[src/rtl/dmem_responder_pkg.sv]
// Shared encodings and defaults for the data-memory responder.
package dmem_pkg;
   localparam int DATA_W_DEF = 8;
   localparam int ADDR_W_DEF = 3;

   typedef enum logic [1:0] {
      IDLE = 2'd0,
      WAIT = 2'd1,
      RESP = 2'd2
   } state_e;

   typedef enum logic [1:0] {
      OP_RD  = 2'd0,
      OP_WR  = 2'd1,
      OP_BAD = 2'd2
   } op_e;

   // Both strobes or an out-of-range address make the request unserviceable.
   function automatic op_e decode_op(input logic rd, input logic wr, input logic bad_addr);
      if ((rd && wr) || bad_addr) return OP_BAD;
      else if (wr)                return OP_WR;
      else                        return OP_RD;
   endfunction
endpackage

[src/rtl/dmem_responder_if.sv]
// Processor-side request/response bundle of the data-memory responder.
interface dmem_responder_if #(
   parameter int DATA_W = 8
);
   logic              ReadDMem;
   logic              WriteDMem;
   logic [7:0]        address;
   logic [DATA_W-1:0] writeData;
   logic [DATA_W-1:0] readData;
   logic              ready;
   logic              busy;
   logic              error;

   modport master (
      output ReadDMem, WriteDMem, address, writeData,
      input  readData, ready, busy, error
   );

   modport slave (
      input  ReadDMem, WriteDMem, address, writeData,
      output readData, ready, busy, error
   );
endinterface

[src/rtl/dmem_responder_array.sv]
// DEPTH x DATA_W register file: one synchronous write port, one combinational read port.
module dmem_array #(
   parameter int DATA_W = 8,
   parameter int ADDR_W = 3
) (
   input  logic                              clk,
   input  logic                              rst,
   input  logic                              we_i,
   input  logic [ADDR_W-1:0]                 idx_i,
   input  logic [DATA_W-1:0]                 wdata_i,
   output logic [DATA_W-1:0]                 rdata_o,
   output logic [(2**ADDR_W)*DATA_W-1:0]     DMdata
);
   localparam int DEPTH = 2**ADDR_W;

   logic [DEPTH-1:0][DATA_W-1:0] mem_q;

   always_ff @(posedge clk) begin
      if (rst)       mem_q        <= '0;
      else if (we_i) mem_q[idx_i] <= wdata_i;
   end

   assign rdata_o = mem_q[idx_i];
   assign DMdata  = mem_q;
endmodule

[src/rtl/dmem_responder.sv]
// Data-memory responder: IDLE/WAIT/RESP handshake with programmable wait states.
module dmem_responder
   import dmem_pkg::*;
#(
   parameter int DATA_W      = DATA_W_DEF,
   parameter int ADDR_W      = ADDR_W_DEF,
   parameter int WAIT_CYCLES = 2
) (
   input  logic                          clk,
   input  logic                          rst,
   dmem_responder_if.slave               bus,
   output logic [(2**ADDR_W)*DATA_W-1:0] DMdata
);
   state_e            state_q;
   op_e               op_q;
   logic [3:0]        cnt_q;
   logic [7:0]        addr_q;
   logic [DATA_W-1:0] wdata_q;
   logic [DATA_W-1:0] rdata_q;
   logic              ready_q, busy_q, error_q;

   logic              req, commit, we;
   logic [7:0]        addr_hi;
   op_e               in_op, c_op;
   logic [7:0]        c_addr;
   logic [DATA_W-1:0] c_wdata, rd_word;

   assign req     = bus.ReadDMem | bus.WriteDMem;
   assign addr_hi = bus.address >> ADDR_W;
   assign in_op   = decode_op(bus.ReadDMem, bus.WriteDMem, addr_hi != 8'd0);

   // With zero wait states the commit happens on the accept edge, straight from the bus.
   always_comb begin
      commit  = 1'b0;
      c_op    = op_q;
      c_addr  = addr_q;
      c_wdata = wdata_q;
      if (state_q == IDLE && req && WAIT_CYCLES == 0) begin
         commit  = 1'b1;
         c_op    = in_op;
         c_addr  = bus.address;
         c_wdata = bus.writeData;
      end else if (state_q == WAIT && cnt_q == 4'd0) begin
         commit = 1'b1;
      end
   end

   assign we = commit && (c_op == OP_WR);

   dmem_array #(.DATA_W(DATA_W), .ADDR_W(ADDR_W)) u_array (
      .clk     (clk),
      .rst     (rst),
      .we_i    (we),
      .idx_i   (c_addr[ADDR_W-1:0]),
      .wdata_i (c_wdata),
      .rdata_o (rd_word),
      .DMdata  (DMdata)
   );

   always_ff @(posedge clk) begin
      if (rst) begin
         state_q <= IDLE;
         op_q    <= OP_RD;
         cnt_q   <= 4'd0;
         addr_q  <= 8'd0;
         wdata_q <= '0;
         rdata_q <= '0;
         ready_q <= 1'b0;
         busy_q  <= 1'b0;
         error_q <= 1'b0;
      end else begin
         ready_q <= 1'b0;
         error_q <= 1'b0;
         case (state_q)
            IDLE: if (req) begin
               op_q    <= in_op;
               addr_q  <= bus.address;
               wdata_q <= bus.writeData;
               busy_q  <= 1'b1;
               if (WAIT_CYCLES == 0) state_q <= RESP;
               else begin
                  state_q <= WAIT;
                  cnt_q   <= 4'(WAIT_CYCLES - 1);
               end
            end
            WAIT: begin
               if (cnt_q == 4'd0) state_q <= RESP;
               else               cnt_q   <= cnt_q - 4'd1;
            end
            RESP: begin
               state_q <= IDLE;
               busy_q  <= 1'b0;
            end
            default: state_q <= IDLE;
         endcase
         if (commit) begin
            ready_q <= 1'b1;
            error_q <= (c_op == OP_BAD);
            if (c_op == OP_BAD)     rdata_q <= '0;
            else if (c_op == OP_RD) rdata_q <= rd_word;
         end
      end
   end

   assign bus.readData = rdata_q;
   assign bus.ready    = ready_q;
   assign bus.busy     = busy_q;
   assign bus.error    = error_q;
endmodule

[src/flat_wrapper.sv]
// flat-port wrapper written by rule: the top's interface ports become plain ports
module dmem_responder_flat import dmem_pkg::*;
#(
   parameter int DATA_W      = DATA_W_DEF,
   parameter int ADDR_W      = ADDR_W_DEF,
   parameter int WAIT_CYCLES = 2
)
  (clk, rst, DMdata, bus_ReadDMem, bus_WriteDMem, bus_address, bus_writeData, bus_readData, bus_ready, bus_busy, bus_error);
  dmem_responder_if #(.DATA_W(DATA_W)) bus_i ();
  input  logic clk;
  input  logic rst;
  output logic [(2**ADDR_W)*DATA_W-1:0] DMdata;
  input wire logic [$bits(bus_i.ReadDMem)-1:0] bus_ReadDMem;
  input wire logic [$bits(bus_i.WriteDMem)-1:0] bus_WriteDMem;
  input wire logic [$bits(bus_i.address)-1:0] bus_address;
  input wire logic [$bits(bus_i.writeData)-1:0] bus_writeData;
  output wire logic [$bits(bus_i.readData)-1:0] bus_readData;
  output wire logic [$bits(bus_i.ready)-1:0] bus_ready;
  output wire logic [$bits(bus_i.busy)-1:0] bus_busy;
  output wire logic [$bits(bus_i.error)-1:0] bus_error;
  assign bus_i.ReadDMem = bus_ReadDMem;
  assign bus_i.WriteDMem = bus_WriteDMem;
  assign bus_i.address = bus_address;
  assign bus_i.writeData = bus_writeData;
  assign bus_readData = bus_i.readData;
  assign bus_ready = bus_i.ready;
  assign bus_busy = bus_i.busy;
  assign bus_error = bus_i.error;
  dmem_responder #(.DATA_W(DATA_W), .ADDR_W(ADDR_W), .WAIT_CYCLES(WAIT_CYCLES)) u_core (.clk(clk), .rst(rst), .bus(bus_i), .DMdata(DMdata));
endmodule
[config.mk]
export PLATFORM = ihp-sg13g2
export DESIGN_NAME = dmem_responder_flat
export DESIGN_NICKNAME = d
export VERILOG_FILES = /design/src/rtl/dmem_responder_pkg.sv /design/src/rtl/dmem_responder_if.sv /design/src/rtl/dmem_responder_array.sv /design/src/rtl/dmem_responder.sv /design/src/flat_wrapper.sv
export SDC_FILE = /design/constraint.sdc
export NUM_CORES = 1
export LEC_CHECK = 0
export CORE_MARGIN = 20
export CORE_UTILIZATION = 41
export CTS_BUF_LIST = sg13g2_buf_8
export CTS_CLUSTER_DIAMETER = 30
export CTS_CLUSTER_SIZE = 4
export DETAILED_ROUTE_END_ITERATION = 6
export DONT_BUFFER_PORTS = 1
export GPL_ROUTABILITY_DRIVEN = 0
export GPL_TIMING_DRIVEN = 0
export PLACE_DENSITY_LB_ADDON = 0.15
export SKIP_LAST_GASP = 1
export SLEW_MARGIN = 20
export SYNTH_ARGS = -nofsm -noshare
export SYNTH_HDL_FRONTEND = slang
export SYNTH_SLANG_ARGS = --single-unit
[constraint.sdc]
create_clock -name clk -period 1.4 [get_ports clk]
set_input_delay 0.28 -clock clk [delete_from_list [all_inputs] [get_ports clk]]
set_output_delay 0.28 -clock clk [all_outputs]
set_load 0.005 [all_outputs]
After elaboration in Yosys (flattened, before gate mapping)
Index checks and enable logic that the tools add are counted.

Equality and inequality tests: 7. Reductions and logical operators: 18. $lt $le $gt $ge: 2. Add/subtract/negate cells: 1. Multiplexer cells: 19. Bitwise operators: 2.

Operators with widths (number): $bwmux W64 (1); $mux W8 (4); $bmux W8 S3 (1); $demux W8 S3 (1); $mux W4 (2); $pmux W4 S2 (1); $reduce_and A2 Y1 (4); $reduce_bool A8 Y1 (1); $mux W2 (3); $reduce_bool A2 Y1 (3); $eq A2 B1 Y1 const B (2); $eq A2 B2 Y1 const B (2); $logic_and A1 B1 Y1 (4); $logic_not A2 Y1 (2); $logic_not A4 Y1 (1); $lt A3 B4 Y1 const B (1); $mux W1 (4); $ne A2 B2 Y1 const B (2); $pmux W2 S2 (1); $sub A4 B1 Y4 const B (1); $ge A3 B1 Y1 const B (1); $reduce_and A3 Y1 (1); $ne A2 B1 Y1 const B (1); $pmux W1 S2 (1); other kinds (4) (4).

Output and inout bits: 75. Logic and storage cells: 66. Bits of input ports: 20. Register bits after elaboration: 94.

Depth between registers and ports, before layout
Depth after elaboration: 5. Mapped depth: 7. Depth with buffers taken out: 4.

Modules after synthesis
A second synthesis with hierarchy kept.

Cell total of the unflattened synthesis: 479. Area, all modules: 8576.5 um2.

Modules (own cells, without submodules): dmem_array (sequential area each 3135.3 um2, cells each 337, area an instance 5960.2 um2, instances 1); dmem_responder (sequential area each 1469.7 um2, cells each 142, area an instance 2616.4 um2, instances 1).

Least setup slack after synthesis
OpenSTA, ideal clock, no wires.

Path type: register -> register. Start: reg u_core.cnt_q[0]. End: reg u_core.u_array.mem_q (netlist bit u_core.u_array.DMdata[10]). Data arrival time: 1.050 ns. Path buffers: 3. Slack: 0.228 ns. Setup time: 0.122 ns. Period minus slack after synthesis: 1.172 ns. Cell stages (with the launch flop): 8. Required time: 1.278 ns. Cell sequence: dfrbpq_1 or2_1 buf_4 or3_1 buf_2 nor4_1 buf_2 mux2_1.

Longest elaborated chain between the ends: 4.

RTL lines: from (decl) (line dmem_responder.sv:16) `logic [3:0] cnt_q;`; from (signal assigned) (line dmem_responder.sv:83) `cnt_q <= 4'(WAIT_CYCLES - 1);`; from (signal assigned) (line dmem_responder.sv:88) `else cnt_q <= cnt_q - 4'd1;`; $logic_not A4 Y1 (line dmem_responder.sv:43) `end else if (state_q == WAIT && cnt_q == 4'd0) begin`; $logic_and A1 B1 Y1 (line dmem_responder.sv:43); $mux W1 (line dmem_responder.sv:43); $logic_and A1 B1 Y1 (line dmem_responder.sv:48) `assign we = commit && (c_op == OP_WR);`; to (signal, indexed assignment) (line dmem_responder_array.sv:20) `else if (we_i) mem_q[idx_i] <= wdata_i;`; to (decl) (line dmem_responder_array.sv:16) `logic [DEPTH-1:0][DATA_W-1:0] mem_q;`.

Every way passes these cells. A chain may end at the register's enable or synchronous reset.

Worst setup path in the final report
Start: reg u_core.cnt_q[0]. End: reg u_core.rdata_q[6] (netlist: u_core.bus.readData[6]).

Longest elaborated chain between the ends: 4.

RTL lines: $logic_not A4 Y1 (line dmem_responder.sv:43); $logic_and A1 B1 Y1 (line dmem_responder.sv:43); $mux W1 (line dmem_responder.sv:43); $reduce_and A2 Y1 (no source line); to (signal assigned) (line dmem_responder.sv:100) `else if (c_op == OP_RD) rdata_q <= rd_word;`; to (decl) (line dmem_responder.sv:19) `logic [DATA_W-1:0] rdata_q;`.

Every way passes these cells.

==> flow_summary.json <==
{
  "finalClockSkew_ns": 0.0121,
  "cp_max_fo": 8,
  "worst_slew_pin_slew_ns": 0.265,
  "cts_buffers": 17,
  "yosys_warnings": 1,
  "cts_hold_buffers": 0,
  "power_density_nw_per_um2": 565,
  "violations": "fanout limit",
  "grt_first_pass_wirelength_um": 30700,
  "synth_area_per_cell_sq_um": 18.6,
  "fp.dieH_um": 186,
  "io_pins": 95,
  "hold_path_end": "u_core.c_wdata[4]",
  "setup_viol_count_final": 0,
  "regToRegSetupSlack_ns": 0.06,
  "layout_common_cells": "tiehi (94), dfrbpq_1 (93), nor2b_1 (78)",
  "grt_use_total_pct": 8.38,
  "wl_per_cell_um": 34.8,
  "overflow": 0,
  "synthDistinctLibCells": 30,
  "cp.arrival_ns": 1.43,
  "yosysTopAreaCellShare_pct": 52.5,
  "status": "finished with violations",
  "synthTopCellsByArea": "dfrbpq_1 (52%), mux2_1 (15%), nor2b_1 (8.1%)",
  "antenna_left": 0,
  "initial_core_util_pct": 41.9,
  "worst_path_max_delay_cell": "or4_1",
  "cts_tree": "done",
  "fmax_mhz": 748,
  "core_sq_um": 21000,
  "drtIter0Drc": 124,
  "synth_area_leader_cell": "dfrbpq_1",
  "ys_ff_latch": 94,
  "clock_latency_ns": 0.23,
  "wl_um": 21100,
  "hold_violations": 0,
  "critical_path_class": "reg -> reg",
  "die_w_um": 186,
  "dieArea_sq_um": 34700,
  "worstPathCellList": "or2_1 > buf_4 > or4_1 > buf_1 > buf_2 > a22oi_1 > a221oi_1",
  "path_buf_inv": 3,
  "cp_top_family": "simple AND/OR/NAND/NOR gates",
  "first_pass_iters": 4,
  "holdWs_ns": 0.163,
  "hold_start": "bus_writeData[4]",
  "slowest_delay_ns": 0.29,
  "clock_path_buffers": 2,
  "antenna_found_initial": 0,
  "holdCritPathClass": "in -> reg",
  "post-place-ws_ns": -0.216,
  "p_leak_nw": 720,
  "period_share_pct": 95.5,
  "vdd_drop_max_mv": 3.84,
  "postSynthCellCount": 471,
  "row_count": 38,
  "setup_ws_ns": 0.0633,
  "post-dp-hpwl_um": 16700,
  "grt_pass1_vias": 3801,
  "num-fill-cells": 1235,
  "syn_area_sq_um": 8780,
  "relSlewSlack_pct": 89.4,
  "taps": 0,
  "drv_fanout": 1,
  "crit_path_start": "u_core.cnt_q[0]",
  "layout_commonest_cell": "tiehi",
  "cts.reportedPaths.clkPinSlew_ns": 0.03,
  "viasPerCell": 5.95,
  "reg2regPathDepth": 7,
  "rsz0062_at_grt": "true",
  "finalCriticalPeriod_ns": 1.34,
  "timing.rr.end": "u_core.bus.readData[6]",
  "final_net_count": 627,
  "area_growth_pct": 15.0,
  "holdPathStages": 2,
  "r2r-start": "u_core.cnt_q[0]",
  "cp-start-kind": "register",
  "cp_data_required_time_ns": 1.49,
  "drive_gt1_share_pct": 7.25,
  "htreeDepth": 4,
  "slew_violations": 0,
  "grt_max_degree": 17,
  "drv_cap": 0,
  "antenna_cells": 0,
  "vias": 3612,
  "clock_sinks": 94,
  "endpoint_kind": "register",
  "drc": 0,
  "ys_seq_area_share_pct": 52.5,
  "io_buffers": 0,
  "cts_root_buf": "buf_8",
  "tns_ns": 0
}
[logic make-up after synthesis]
group / count (synthesis) / synth area share (%)
and+or+nand+nor: 190 / 19.3
other: 1 / 0.0827
buffers and inverters: 56 / 5.33
DFF: 94 / 52.5
AOI/OAI and AO/OA: 57 / 7.29
muxes: 73 / 15.5
[state kept, by name (all words and copies together), names as in the netlist]
signal and cells:
u_core.u_array.DMdata 64, u_core.bus.readData 8, u_core.c_wdata 8, u_core.cnt_q 4, u_core.addr_q 3, u_core.c_op 2, u_core.state_q 2, u_core.bus.busy 1
u_core.bus.error 1, u_core.bus.ready 1
[power by group]
| group | internal (W) | switching, W |
|---|---|---|
| Combinational | 0.000134 | 0.000267 |
| Sequential | 0.00370 | 0.0000261 |
| Clock | 0.000889 | 0.000692 |
[worst max-delay path by stage]
stage,end,slack [ns],cells after the start
floorplan,u_core.u_array.DMdata[10],0.23,7
global placement,u_core.u_array.DMdata[19],0.07,6
detailed placement,u_core.bus.readData[3],-0.22,9
CTS,u_core.bus.readData[7],0.01,9
global route,u_core.bus.readData[7],-0.03,9
finish,u_core.bus.readData[6],0.06,7
[what timing repair did]
item                       4_1_cts  5_1_grt
pin swaps                        0        2
setup buffers                    0        4
resized for setup                4        7
setup endpoints to repair        8       31
[per-layer routing]
layer,up-vias,wire length [um],global-route usage (%)
Metal4,0,274,0.0656
Metal1,1875,-,-
Metal2,1695,11100,20.0
Metal5,-,0,0
Metal3,42,9730,14.1
[cell usage after synthesis]
cell / n
a21o_1: 4
a21oi_1: 20
a221oi_1: 18
a22oi_1: 6
and2_1: 4
and3_1: 5
buf_1: 31
buf_2: 7
buf_4: 7
buf_8: 1
dfrbpq_1: 94
inv_1: 10
mux2_1: 71
mux4_1: 2
nand2_1: 37
nand2b_1: 12
nand2b_2: 1
nand3_1: 14
nand3b_1: 3
nand4_1: 3
nor2_1: 18
nor2b_1: 78
nor3_1: 2
nor4_1: 4
nor4_2: 1
o21ai_1: 9
or2_1: 6
or3_1: 1
or4_1: 1
tiehi: 1
[cell type report]
type | instances | area, sq um | area share [%]
repair buffers | 26 | 223 | 2.21
inverters | 10 | 54.4 | 0.539
multi-input cells | 320 | 3710 | 36.7
tie cells | 94 | 682 | 6.76
clock inverters | 2 | 10.9 | 0.108
flip-flops and latches | 94 | 4610 | 45.6
plain buffers | 44 | 405 | 4.01
clock buffers | 17 | 401 | 3.97
[through the flow]
stage          total power [W]  instance area, sq um  util (%)  instances
5_1_grt                0.00588                 10100      48.1        607
4_1_cts                0.00572                 10000      47.8        604
3_5_place_dp           0.00415                  9610      45.9        586
3_3_place_gp           0.00411                  9450      45.1        564
2_1_floorplan          0.00401                  9450         -        564
6_report               0.00570                 10100      48.1        607
Note: power is estimated with default switching activity, not from simulation.
